File: src/rtl/rejestr_wyniku.sv
// Output stage of the arithmetic unit: captures the bit-set stage result on a
// valid/ready handshake, holds it in a 2-entry skid buffer with derived status
// flags, and keeps a saturating count of erroneous results.
module rejestr_wyniku #(
    parameter int unsigned BITS     = 32,
    parameter int unsigned CNT_BITS = 8
) (
    input  logic                i_clk,
    input  logic                i_rst,
    input  logic                i_valid,
    output logic                o_ready,
    input  logic [BITS-1:0]     i_result,
    input  logic                i_error,
    output logic                o_valid,
    input  logic                i_ready,
    output logic [BITS-1:0]     o_result,
    output logic [3:0]          o_status,
    output logic [CNT_BITS-1:0] o_err_cnt
);

    localparam logic [CNT_BITS-1:0] CNT_MAX = '1;

    // State value equals buffer occupancy
    typedef enum logic [1:0] {
        EMPTY = 2'd0,
        ONE   = 2'd1,
        FULL  = 2'd2
    } state_t;

    state_t          state;
    logic [BITS-1:0] tail_result;
    logic [3:0]      tail_status;

    logic            push_c;
    logic            pop_c;
    logic [BITS-1:0] new_result_c;
    logic [3:0]      new_status_c;

    // Handshake decode and status of the incoming entry; errors store zero
    always_comb begin
        push_c       = i_valid && o_ready;
        pop_c        = o_valid && i_ready;
        new_result_c = i_error ? '0 : i_result;
        new_status_c = {^new_result_c, (new_result_c == '0), new_result_c[BITS-1], i_error};
    end

    // Skid buffer FSM, registered handshake outputs and error counter
    always_ff @(posedge i_clk) begin
        if (i_rst) begin
            state       <= EMPTY;
            o_valid     <= 1'b0;
            o_ready     <= 1'b1;
            o_result    <= '0;
            o_status    <= 4'b0000;
            tail_result <= '0;
            tail_status <= 4'b0000;
            o_err_cnt   <= '0;
        end else begin
            case (state)
                EMPTY: begin
                    if (push_c) begin
                        o_result <= new_result_c;
                        o_status <= new_status_c;
                        o_valid  <= 1'b1;
                        state    <= ONE;
                    end
                end
                ONE: begin
                    if (push_c && pop_c) begin
                        // head leaves, incoming entry takes its place
                        o_result <= new_result_c;
                        o_status <= new_status_c;
                    end else if (push_c) begin
                        tail_result <= new_result_c;
                        tail_status <= new_status_c;
                        o_ready     <= 1'b0;
                        state       <= FULL;
                    end else if (pop_c) begin
                        o_valid <= 1'b0;
                        state   <= EMPTY;
                    end
                end
                FULL: begin
                    // no push possible here since o_ready is low
                    if (pop_c) begin
                        o_result <= tail_result;
                        o_status <= tail_status;
                        o_ready  <= 1'b1;
                        state    <= ONE;
                    end
                end
                default: begin
                    o_valid <= 1'b0;
                    o_ready <= 1'b1;
                    state   <= EMPTY;
                end
            endcase

            if (push_c && i_error && (o_err_cnt != CNT_MAX)) begin
                o_err_cnt <= o_err_cnt + CNT_BITS'(1);
            end
        end
    end

endmodule

File: config.mk
export PLATFORM = ihp-sg13g2
export DESIGN_NAME = rejestr_wyniku
export DESIGN_NICKNAME = d
export VERILOG_FILES = /design/src/rtl/rejestr_wyniku.sv
export SDC_FILE = /design/constraint.sdc
export NUM_CORES = 1
export LEC_CHECK = 0
export BUFFER_PORTS_ARGS = -buffer_cell sg13g2_buf_2
export CORE_AREA = 18 18 129 160
export DETAILED_ROUTE_END_ITERATION = 6
export DIE_AREA = 0 0 147 178
export GPL_TIMING_DRIVEN = 0
export PLACE_DENSITY = 0.8
export SLEW_MARGIN = 20
export SYNTH_ARGS = -nofsm -noshare
export SYNTH_HDL_FRONTEND = slang
export SYNTH_SLANG_ARGS = --single-unit
export TNS_END_PERCENT = 100
File: constraint.sdc
create_clock -name i_clk -period 1.92 [get_ports i_clk]
set_clock_uncertainty 0.2 [all_clocks]
set_input_delay 0.288 -clock i_clk [delete_from_list [all_inputs] [get_ports i_clk]]
set_output_delay 0.288 -clock i_clk [all_outputs]
set_load 0.05 [all_outputs]
### Yosys cells after proc, flatten, opt, wreduce, memory -nomap -nowiden

Index checks and enable logic that the tools add are counted.

* multipliers: 0
* bitwise gates (word level): 3
* $add $sub $neg: 1
* equality and inequality tests: 11
* div/mod/pow operators: 0
* reductions and logical operators: 14
* shifts and indexed selects: 0
* magnitude comparators: 0
* mux-type cells: 24

Operators with widths (number)
* 32-bit two-way mux: 4
* 32-bit case mux with 3 select lines: 1
* 32-bit logical NOT: 1
* 32-bit parity: 1
* 2-bit inequality test, second input constant: 7
* 4-bit two-way mux: 3
* 4-bit case mux with 3 select lines: 1
* 4-bit AND reduction: 3
* 2-bit two-way mux: 5
* 8-bit by 1-bit adder with 8-bit output, second input constant: 1
* 8-bit inequality test, second input constant: 1
* 1-bit two-way mux: 7
* 1-bit case mux with 3 select lines: 2
* 2-bit case mux with 3 select lines: 1
* 1-bit logical AND: 5
* 5-bit AND reduction: 1
* 3-bit inequality test, second input constant: 1
* 1-bit NOT: 3
* 3-bit AND reduction: 1
* 3-bit nonzero test: 1
* 2-bit by 1-bit equality test with 1-bit output, second input constant: 1
* 2-bit equality test, second input constant: 1
* 2-bit logical NOT: 1

* memories: 0
* bits in latches: 0
* register bits: 84
* bits of input ports: 37
* output and inout port bits: 46
* bits in read-only memories: 0
* memory bits (writable): 0

### Logic depth before layout (Yosys ltp)

Gate-level depths: netlist of the first run.

* word-level depth: 5
* gate-level depth with buffers: 9

### Worst setup path before layout of the first run

OpenSTA, ideal clock, no wires.

* path type: register to register
* from: reg o_valid
* to: reg o_status[2]
* setup time: 0.138 ns
* setup slack: 0.558 ns
* data arrival time: 1.023 ns
* period minus slack after synthesis: 1.362 ns
* required time: 1.582 ns
* stages on the path, launching flop included: 8
* path through: dfrbpq_1 nand2_2 nor2_1 a21oi_2 buf_8 buf_16 buf_16 a221oi_1

* word-level cells in the longest chain between the ends: 4
* elaborated cells between the ends (all ways): 5
* those cells by class: eq/ne: 2; reduce/logical: 3

RTL lines
* from (decl): line 14 `output logic o_valid,`
* from (signal assigned): line 51 `o_valid <= 1'b0;`
* from (signal assigned): line 64 `o_valid <= 1'b1;`
* from (signal assigned): line 79 `o_valid <= 1'b0;`
* 1-bit logical AND (*): line 42 `pop_c = o_valid && i_ready;`
* 1-bit logical AND: line 69 `if (push_c && pop_c) begin`
* 2-bit inequality test (no line)
* 4-bit AND reduction (no line) (*)
* to (signal assigned): line 63 `o_status <= new_status_c;`
* to (signal assigned): line 72 `o_status <= new_status_c;`
* to (signal assigned): line 87 `o_status <= tail_status;`
* to (decl): line 17 `output logic [3:0] o_status,`

Mark *: on every way between the ends. The rest lies on a longest branch, timed or not.
A chain may end at the register's enable or synchronous reset.

### Final worst setup path of the first run

* from: reg state[1]
* to: reg o_result[13]

* word-level cells in the longest chain between the ends: 3
* elaborated cells between the ends (all ways): 9
* those cells by class: eq/ne: 5; mux: 1; reduce/logical: 3

RTL lines
* from (decl): line 30 `state_t state;`
* from (signal assigned): line 50 `state <= EMPTY;`
* from (signal assigned): line 65 `state <= ONE;`
* from (signal assigned): line 77 `state <= FULL;`
* 2-bit by 1-bit equality test with 1-bit output (tied with other cells): line 59 `case (state)`
* 2-bit inequality test (no line) / 3-bit nonzero test (equally long branches)
* 4-bit AND reduction (no line)
* to (signal assigned): line 62 `o_result <= new_result_c;`
* to (signal assigned): line 71 `o_result <= new_result_c;`
* to (signal assigned): line 86 `o_result <= tail_result;`
* to (decl): line 16 `output logic [BITS-1:0] o_result,`

Several ways; a longest one is shown, not always the timed one.

==> reports/results.ini, run 1 <==
[setup_path]
rr_startpoint=state[1]
cpMostUsedCell=buf_2
cpMaxStageDelayCell=dfrbpq_1
crit_required_ps=1880
reg2reg_to=o_result[13]
crit_family=buffers and inverters
crit_path_max_incr_delay_ps=180
startpoint_type=flip-flop
critPathArrivalTime_ps=1760
crit_fanout=8
path_cells=buf_8 > buf_1 > nor2b_1 > buf_2 > buf_8 > buf_2 > buf_4 > buf_2 > a21oi_1 > nor2_1 > a21oi_1 > nor2_1
path_class=reg -> reg
timing.critical_path.buf_inv=7
reg2regPathDepth=12
r2r_slack_ps=120
end_kind=flip-flop

[floorplan]
coreArea_sq_mm=0.0154
rows=37
die_area_sq_mm=0.0262
die_h_um=178
initial_core_util_pct=53.6
die_x_um=147
n_tap_cell=0
ios=83

[final_layout]
layout-drive-gt1-share_pct=17.1
syn2layout_area_growth_pct=32.9
final_core_util_pct=71.3
mostFrequentLayoutCell=a21oi_1
seqCellArea_sq_mm=0.00402
num-nets-final=815
layout_common_cells=a21oi_1 (105), buf_2 (95), dfrbpq_1 (82), tiehi (82), nor2_1 (81)
instances_no_fill=790
fill_cells=723
multiInputGateArea_sq_mm=0.00345
n_antenna_cell=0

[timing]
tns_ps=0
max_freq_mhz=554
layout_setup_ws_ps=116
tightest_slew_ps=236
hold_viol_final=0
rsz0062_at_grt=false
setup_viol_count_final=0
maxSlewHeadroom_pct=90.6
fin_crit_ps=1800
finalCritPeriodShare_pct=94.0
slew_violations=0
fanout_violations=1

[hold_path]
worstHoldPathCells=3
min_path_type=in -> reg
whs_endpoint=o_ready
hold_path_startpoint=i_rst

[detailed_routing]
drc_errors=0
drtIter0Drc=318
wirelength_mm=18.9
via_count=4547
drt-pass1-iter-count=5
wl_per_cell_um=23.9
ant_nets=0
viasPerCell=5.76

[flow_run]
cap_violations=0

[power_and_ir_drop]
p_leak_uw=0.351
powerDensity_mw_per_mm2=468
peakVddDrop_uv=7000

[yosys]
ys_seq_area_share_pct=48.5
syn_avg_cell_area_sq_um=15.3
synth.distinct_cells=26
yosysWarnings=1
syn-instance-count=541
synth_area_sq_mm=0.00828
synth-seq-cells=82

[place]
place_inst=741
dpl.hpwl_mm=14.7
port_buffers=80
pre_cts_slack_ps=-2.63
routabilityCongestion=0.505

[global_routing]
grt_first_pass_wirelength_mm=29.6
grt_pass1_vias=4438
grt_use_total_pct=10.3
antenna_found_initial=0
grt_max_degree=17
overflow=0

[cts]
h-tree-depth=4
cts.path.max_buffers=2
clockRootBuffer=buf_8
cts_tree=built
cts_setup_buffers=0
clkTransAtPathRegs_ps=30
insertion_delay_ps=300
cts_num_sinks=82
numCtsBuffers=17

[outcome]
violations=fanout limit
status=finished, violations left

==> how the worst max path moves through the flow <==
stage	cells past startpoint	slack (ps)	start	endpoint
2_1_floorplan	7	560	o_valid	o_status[2]
3_3_place_gp	6	390	i_result[5]	o_status[2]
3_5_place_dp	12	-3	state[1]	o_result[10]
4_1_cts	11	30	state[1]	o_status[2]
5_1_grt	12	10	state[1]	o_result[13]
6_report	12	120	state[1]	o_result[13]
==> cell type report <==
class | count | area share (%)
Buffer | 43 | 5.41
Clock buffer | 17 | 6.81
Clock inverter | 14 | 0.693
Inverter | 38 | 1.88
Multi-Input combinational cell | 377 | 31.4
Sequential cell | 82 | 36.5
Tie cell | 82 | 5.41
Timing Repair Buffer | 137 | 11.9
==> per-stage QoR <==
stage                     hold WS [ps]  total power, uW  area (sq um)
final                             13.7             5150         11000
after global routing              2.58             5330         11000
after CTS                        0.574             5180         11000
after detailed placement          92.3             3310          9880
after global placement            86.6             3250          9590
after floorplan                   74.2             3050          8870
==> flip-flops by register name, summed over array words and instances (netlist names) <==
| name | count |
|---|---|
| o_valid | 1 |
| o_status | 4 |
| tail_result | 31 |
| state | 2 |
| o_err_cnt | 8 |
| tail_status | 4 |
| o_result | 31 |
| o_ready | 1 |
==> Yosys cell counts <==
| library cell | n | area (sq um) |
|---|---|---|
| buf_16 | 2 | 90.7 |
| buf_4 | 10 | 145 |
| xor2_1 | 7 | 102 |
| a21oi_2 | 2 | 29.0 |
| buf_8 | 7 | 165 |
| nand4_1 | 3 | 32.7 |
| nand3_1 | 39 | 354 |
| nand3b_1 | 3 | 38.1 |
| dfrbpq_1 | 82 | 4020 |
| xnor2_1 | 30 | 435 |
| nor4_1 | 8 | 87.1 |
| nand2_2 | 1 | 10.9 |
| buf_1 | 13 | 94.3 |
| nor3_2 | 1 | 16.3 |
| a221oi_1 | 1 | 14.5 |
| nand2b_1 | 2 | 18.1 |
| buf_2 | 11 | 99.8 |
| a21o_1 | 1 | 12.7 |
| a21oi_1 | 105 | 953 |
| tiehi | 1 | 7.26 |
| nor2_1 | 81 | 588 |
| nor3_1 | 37 | 336 |
| nand2_1 | 45 | 327 |
| nor2b_1 | 3 | 27.2 |
| inv_1 | 38 | 207 |
| o21ai_1 | 8 | 72.6 |
==> routing by layer <==
layer	global-route usage (%)	routed length (um)
Metal2	29.3	10400
Metal3	13.1	7000
Metal4	0.984	1520
Metal5	0	0
==> repair_timing <==
item,4_1_cts,5_1_grt
endpoints found under the setup margin,3,10
hold buffers,18,0
pin swaps,0,0
endpoints found under the hold margin,18,0
gates resized for setup,1,3
==> worst min-delay path, cell delays in order <==
cell     delay (ps)
buf_1            80
inv_1            60
o21ai_1          40
==> report_power, final <==
group	switching, uW	internal [uW]
logic	507	331
clock network	565	1270
registers	37.5	2450
==> kinds of logic (layout without fill, tap and decap cells) <==
group           count (synthesis)  count (layout)  share of synthesized area [%]
compound gates                117             117                           13.1
xor+xnor                       37              37                           6.49
buf+inv                        81             249                           9.69
flops                          82              82                           48.5
other cells                     1              82                         0.0877
simple gates                  223             223                           22.2
No activity file was read; power rests on OpenSTA's default activity.
==> inputs of run 2 (changes only) <==
--- a/config.mk
+++ b/config.mk
@@ -6,9 +6,9 @@
 export NUM_CORES = 1
 export LEC_CHECK = 0
 export BUFFER_PORTS_ARGS = -buffer_cell sg13g2_buf_2
-export CORE_AREA = 18 18 129 160
+export CORE_AREA = 18 18 161 129
 export DETAILED_ROUTE_END_ITERATION = 6
-export DIE_AREA = 0 0 147 178
+export DIE_AREA = 0 0 179 147
 export GPL_TIMING_DRIVEN = 0
 export PLACE_DENSITY = 0.8
 export SLEW_MARGIN = 20
==> reports/results.ini, run 2 (synthesized netlist as in run 1, its figures left out) <==
[outcome]
status=finished, violations left  ; unchanged
violations=fanout limit  ; unchanged

[detailed_routing]
via_count=4459  ; was 4547
drtIter0Drc=291  ; was 318
route.metal4.wl_um=903  ; was 1.52 mm
wl_metal3_mm=8.11  ; was 7.00 mm
wirelength_metal2_mm=9.93  ; was 10.4 mm
drc_errors=0  ; unchanged
wirelength_mm=19.1  ; was 18.9 mm
viasPerCell=5.68  ; was 5.76
wl_per_cell_um=24.3  ; was 23.9 um
drt-pass1-iter-count=5  ; unchanged
ant_nets=0  ; unchanged

[setup_path]
startpoint_type=flip-flop  ; unchanged
crit_required_ps=1880  ; about the same
crit_path_max_incr_delay_ps=190  ; was 180 ps
critPathArrivalTime_ps=1730  ; was 1760 ps
end_kind=flip-flop  ; unchanged
r2r_slack_ps=150  ; was 120 ps
path_cells=buf_8 > buf_1 > nor2_1 > nand3_1 > buf_4 > buf_1 > buf_4 > buf_1 > nand2_1 > a21oi_1  ; was buf_8 > buf_1 > nor2b_1 > buf_2 > buf_8 > buf_2 > buf_4 > buf_2 > a21oi_1 > nor2_1 > a21oi_1 > nor2_1
cpMaxStageDelayCell=dfrbpq_1  ; unchanged
path_class=reg -> reg  ; unchanged
crit_fanout=8  ; unchanged
cpMostUsedCell=buf_1  ; was buf_2

[floorplan]
ios=83  ; unchanged
die_area_sq_mm=0.0263  ; was 0.0262 sq mm
n_tap_cell=0  ; unchanged
initial_core_util_pct=53.0  ; was 53.6%
coreArea_sq_mm=0.0156  ; was 0.0154 sq mm
die_x_um=179  ; was 147 um
die_h_um=147  ; was 178 um
rows=29  ; was 37

[cts]
clkTransAtPathRegs_ps=30  ; about the same
numCtsBuffers=17  ; unchanged
h-tree-depth=4  ; unchanged
insertion_delay_ps=290  ; was 300 ps
cts_num_sinks=82  ; unchanged
cts.path.max_buffers=2  ; unchanged
cts_tree=built  ; unchanged
clockRootBuffer=buf_8  ; unchanged

[final_layout]
layout_common_cells=a21oi_1 (105), buf_2 (94), dfrbpq_1 (82), tiehi (82), nor2_1 (81)  ; was a21oi_1 (105), buf_2 (95), dfrbpq_1 (82), tiehi (82), nor2_1 (81)
stdcell_area_sq_mm=0.0109  ; was 0.0110 sq mm
syn2layout_area_growth_pct=31.9  ; was 32.9%
n_antenna_cell=0  ; unchanged
top_regs=o_result x31, tail_result x31, o_err_cnt x8  ; unchanged
layout-drive-gt1-share_pct=17.1  ; about the same
num-nets-final=810  ; was 815
mostFrequentLayoutCell=a21oi_1  ; unchanged

[timing]
fanout_violations=1  ; unchanged
tightest_slew_ps=216  ; was 236 ps
finalCritPeriodShare_pct=92.4  ; was 94.0%
maxSlewHeadroom_pct=91.4  ; was 90.6%
rsz0062_at_grt=false  ; unchanged
max_freq_mhz=564  ; was 554 MHz
fin_crit_ps=1770  ; was 1800 ps
setup_viol_count_final=0  ; unchanged
hold_viol_final=0  ; unchanged
whs_ps=10.2  ; was 13.7 ps
slew_violations=0  ; unchanged
layout_setup_ws_ps=147  ; was 116 ps
tns_ps=0  ; unchanged

[place]
routabilityCongestion=0.500  ; was 0.505
placed_area_sq_mm=0.00988  ; unchanged
pre_cts_slack_ps=13.4  ; was -2.63 ps
port_buffers=80  ; unchanged
dpl.hpwl_mm=14.9  ; was 14.7 mm

[global_routing]
grt_pass1_vias=4430  ; was 4438
antenna_found_initial=0  ; unchanged
grt_first_pass_wirelength_mm=30.0  ; was 29.6 mm
grt_use_total_pct=10.0  ; was 10.3%
overflow=0  ; unchanged
grt_max_degree=17  ; unchanged

[power_and_ir_drop]
p_leak_uw=0.365  ; was 0.351 uW
seq_power_share_pct=48.0  ; was 48.2%
powerDensity_mw_per_mm2=474  ; was 468 mW/mm^2
sw_frac_of_total_pct=21.9  ; was 21.5%
clkPwrFrac_pct=35.8  ; was 35.6%
pwr-share-comb_pct=16.2  ; was 16.3%
p_sw_uw=1130  ; was 1110 uW
internal_power_uw=4040  ; about the same
peakVddDrop_uv=6250  ; was 7000 uV

[hold_path]
min_path_type=in -> reg  ; unchanged

[flow_run]
cap_violations=0  ; unchanged

-- run 2: cell types whose count changed in the layout (fill, tap and decap cells not counted), sizes merged --
cell / previous run / this run
dlygate4sd3: 18 / 13
-- run 2: stage by stage --
step / std cells / power, uW / util [%]
after floorplan: 622 / 3050 / -
after global placement: 702 / 3250 / 61.4
after detailed placement: 741 / 3310 / 63.2
after CTS: 784 / 5190 / 69.7
after global routing: 785 / 5350 / 69.9
final: 785 / 5170 / 69.9
-- run 2: power groups by stage --
| stage | registers [uW] | clock network, uW | logic, uW |
|---|---|---|---|
| floorplan | 2610 | 0 | 445 |
| global placement | 2500 | 0 | 754 |
| detailed placement | 2500 | 0 | 809 |
| CTS | 2480 | 1870 | 834 |
| global route | 2490 | 1950 | 912 |
| finish | 2480 | 1850 | 838 |
-- run 2: cell type report --
cell class | count | area, sq um
buffer | 43 | 595
clock inverter | 14 | 76.2
sequential | 82 | 4020
clock buffer | 17 | 749
inverter | 38 | 207
timing repair buffer | 132 | 1230
multi-input combinational | 377 | 3450
tie | 82 | 595
fill | 742 | 4710
-- run 2: path summary, 6_finish.rpt --
path / startpoint / endpoint / depth (start not counted)
min: i_result[31] / tail_status[1] / 3
max reg2reg: state[1] / tail_result[27] / 10
min reg2reg: tail_result[29] / tail_result[29] / 2
max: state[1] / tail_result[27] / 10
-- run 2: worst max-delay path: cells and delay by family, from the launching register on --
family	cells	cell delay, ps
buf+inv	6	870
simple gates	3	270
flops	1	190
compound gates	1	100
-- run 2: metal layers --
layer   global-route usage (%)  vias up  share of wire [%]
Metal5                  0.0819        -               0.79
Metal4                   0.119       17                4.7
Metal3                    15.6      186                 42
Metal2                    25.4     2005                 52
Metal1                       -     2251                  -
-- run 2: timing repair --
action                                  in CTS  in global routing
hold buffers                                12                  1
resized for setup                            0                  3
endpoints found under the setup margin       0                  9
endpoints found under the hold margin       12                  1
setup buffers                                0                  0
==> inputs of run 3 (changes only) <==
==> constraint.sdc (replaced) <==
create_clock -name i_clk -period 1.92 [get_ports i_clk]
set_clock_uncertainty 0.2 [all_clocks]
set_input_delay 0.384 -clock i_clk [delete_from_list [all_inputs] [get_ports i_clk]]
set_output_delay 0.384 -clock i_clk [all_outputs]
set_load 0.05 [all_outputs]
==> reports/results.ini, run 3 (synthesized netlist as in run 1, its figures left out) <==
[cts]
cts.path.max_buffers=2  ; unchanged
clockRootBuffer=buf_8  ; unchanged
clkTransAtPathRegs_ps=30  ; about the same
numCtsBuffers=17  ; unchanged
cts_setup_buffers=0  ; unchanged
h-tree-depth=4  ; unchanged
cts_num_sinks=82  ; unchanged
cts_tree=built  ; unchanged
insertion_delay_ps=290  ; about the same

[place]
port_buffers=80  ; unchanged
place_inst=741  ; unchanged
dpl.hpwl_mm=14.9  ; unchanged
routabilityCongestion=0.500  ; unchanged
pre_cts_slack_ps=-16.0  ; was 13.4 ps

[power_and_ir_drop]
clkPwrFrac_pct=35.9  ; was 35.8%
powerDensity_mw_per_mm2=482  ; was 474 mW/mm^2
p_sw_uw=1130  ; about the same
internal_power_uw=4020  ; was 4040 uW
seq_power_share_pct=48.2  ; was 48.0%
pwr-share-comb_pct=16.0  ; was 16.2%
p_leak_uw=0.373  ; was 0.365 uW
peakVddDrop_uv=6240  ; was 6250 uV
sw_frac_of_total_pct=22.0  ; was 21.9%

[timing]
max_freq_mhz=565  ; was 564 MHz
setup_viol_count_final=0  ; unchanged
hold_viol_final=0  ; unchanged
tns_ps=0  ; unchanged
tightest_slew_ps=216  ; about the same
rsz0062_at_grt=false  ; unchanged
whs_ps=101  ; was 10.2 ps
slew_violations=0  ; unchanged
maxSlewHeadroom_pct=91.4  ; about the same
fin_crit_ps=1770  ; about the same
fanout_violations=1  ; unchanged
layout_setup_ws_ps=151  ; was 147 ps
finalCritPeriodShare_pct=92.2  ; was 92.4%

[floorplan]
ios=83  ; unchanged
die_x_um=179  ; unchanged
die_h_um=147  ; unchanged
n_tap_cell=0  ; unchanged
die_area_sq_mm=0.0263  ; unchanged
rows=29  ; unchanged
coreArea_sq_mm=0.0156  ; unchanged
initial_core_util_pct=53.0  ; unchanged

[setup_path]
crit_required_ps=1880  ; about the same
critPathArrivalTime_ps=1730  ; about the same
startpoint_type=flip-flop  ; unchanged
end_kind=flip-flop  ; unchanged
crit_fanout=8  ; unchanged
path_class=reg -> reg  ; unchanged

[flow_run]
cap_violations=0  ; unchanged

[detailed_routing]
drc_errors=0  ; unchanged
ant_nets=0  ; unchanged
drtIter0Drc=292  ; was 291
wirelength_mm=19.0  ; was 19.1 mm
wl_metal3_mm=8.07  ; was 8.11 mm
route.metal4.wl_um=861  ; was 903 um
wl_per_cell_um=24.7  ; was 24.3 um
drt-pass1-iter-count=5  ; unchanged
via_count=4369  ; was 4459
wirelength_metal2_mm=9.97  ; was 9.93 mm
viasPerCell=5.66  ; was 5.68

[final_layout]
top_regs=o_result x31, tail_result x31, o_err_cnt x8  ; unchanged
num-nets-final=797  ; was 810
instances_no_fill=772  ; was 785
n_antenna_cell=0  ; unchanged
layout-drive-gt1-share_pct=17.4  ; was 17.1%
fill_cells=760  ; was 742
mostFrequentLayoutCell=a21oi_1  ; unchanged
layout_common_cells=a21oi_1 (105), buf_2 (94), dfrbpq_1 (82), tiehi (82), nor2_1 (81)  ; unchanged
syn2layout_area_growth_pct=29.3  ; was 31.9%

[outcome]
status=finished, violations left  ; unchanged
violations=fanout limit  ; unchanged

[hold_path]
min_path_type=reg -> reg  ; was in -> reg

[global_routing]
grt_pass1_vias=4375  ; was 4430
overflow=0  ; unchanged
antenna_found_initial=0  ; unchanged
grt_use_total_pct=10.0  ; about the same
grt_first_pass_wirelength_mm=29.8  ; was 30.0 mm
grt_max_degree=17  ; unchanged

==> run 3: changes by cell type in the layout (fill, tap and decap cells not counted) <==
cell / change
dlygate4sd3_1: -13
==> run 3: critical path: stages (launching register included) <==
cell	delay, ps
dfrbpq_1	190
buf_8	70
buf_1	150
nor2_1	100
nand3_1	60
buf_4	100
buf_1	200
buf_4	170
buf_1	190
nand2_1	110
a21oi_1	100
==> run 3: per-layer routing <==
metal   GRT usage, %  vias to the layer above  part of all wire (%)
Metal1             -                     2225                     -
Metal2          25.3                     1965                    52
Metal3          15.5                      165                    42
Metal4         0.119                       14                   4.5
Metal5        0.0819                        -                  0.70
==> run 3: what timing repair did <==
| item | 4_1_cts | 5_1_grt |
|---|---|---|
| resized for setup | 0 | 3 |
| endpoints found under the setup margin | 0 | 9 |
| hold buffers | 0 | 0 |
==> run 3: worst paths after layout <==
path                            depth (start not counted)  slack (ps)             from              end
worst max-delay path                                   10         150         state[1]  tail_result[27]
worst min-delay path                                    2         100  tail_result[14]  tail_result[14]
worst min register to register                          2         100  tail_result[14]  tail_result[14]
worst max register to register                         10         150         state[1]  tail_result[27]
==> run 3: stage by stage <==
stage,power [uW],util [%],cell area (sq um)
global route,5330,68.5,10700
CTS,5180,68.5,10700
detailed placement,3310,63.2,9880
floorplan,3050,-,8870
global placement,3250,61.4,9590
finish,5160,68.5,10700
==> run 3: layout make-up <==
cell class	instances	area [sq um]	share of cell area, %
buffer	43	595	5.56
clock buffer	17	749	7.00
clock inverter	14	76.2	0.712
inverter	38	207	1.93
multi-input combinational	377	3450	32.2
sequential	82	4020	37.5
tie	82	595	5.56
timing repair buffer	119	1010	9.47
==> run 3: power groups by stage <==
stage	Clock [uW]	Sequential, uW	Combinational (uW)
floorplan	0	2610	445
global placement	0	2500	754
detailed placement	0	2500	809
CTS	1870	2480	819
global route	1950	2490	895
finish	1850	2480	824
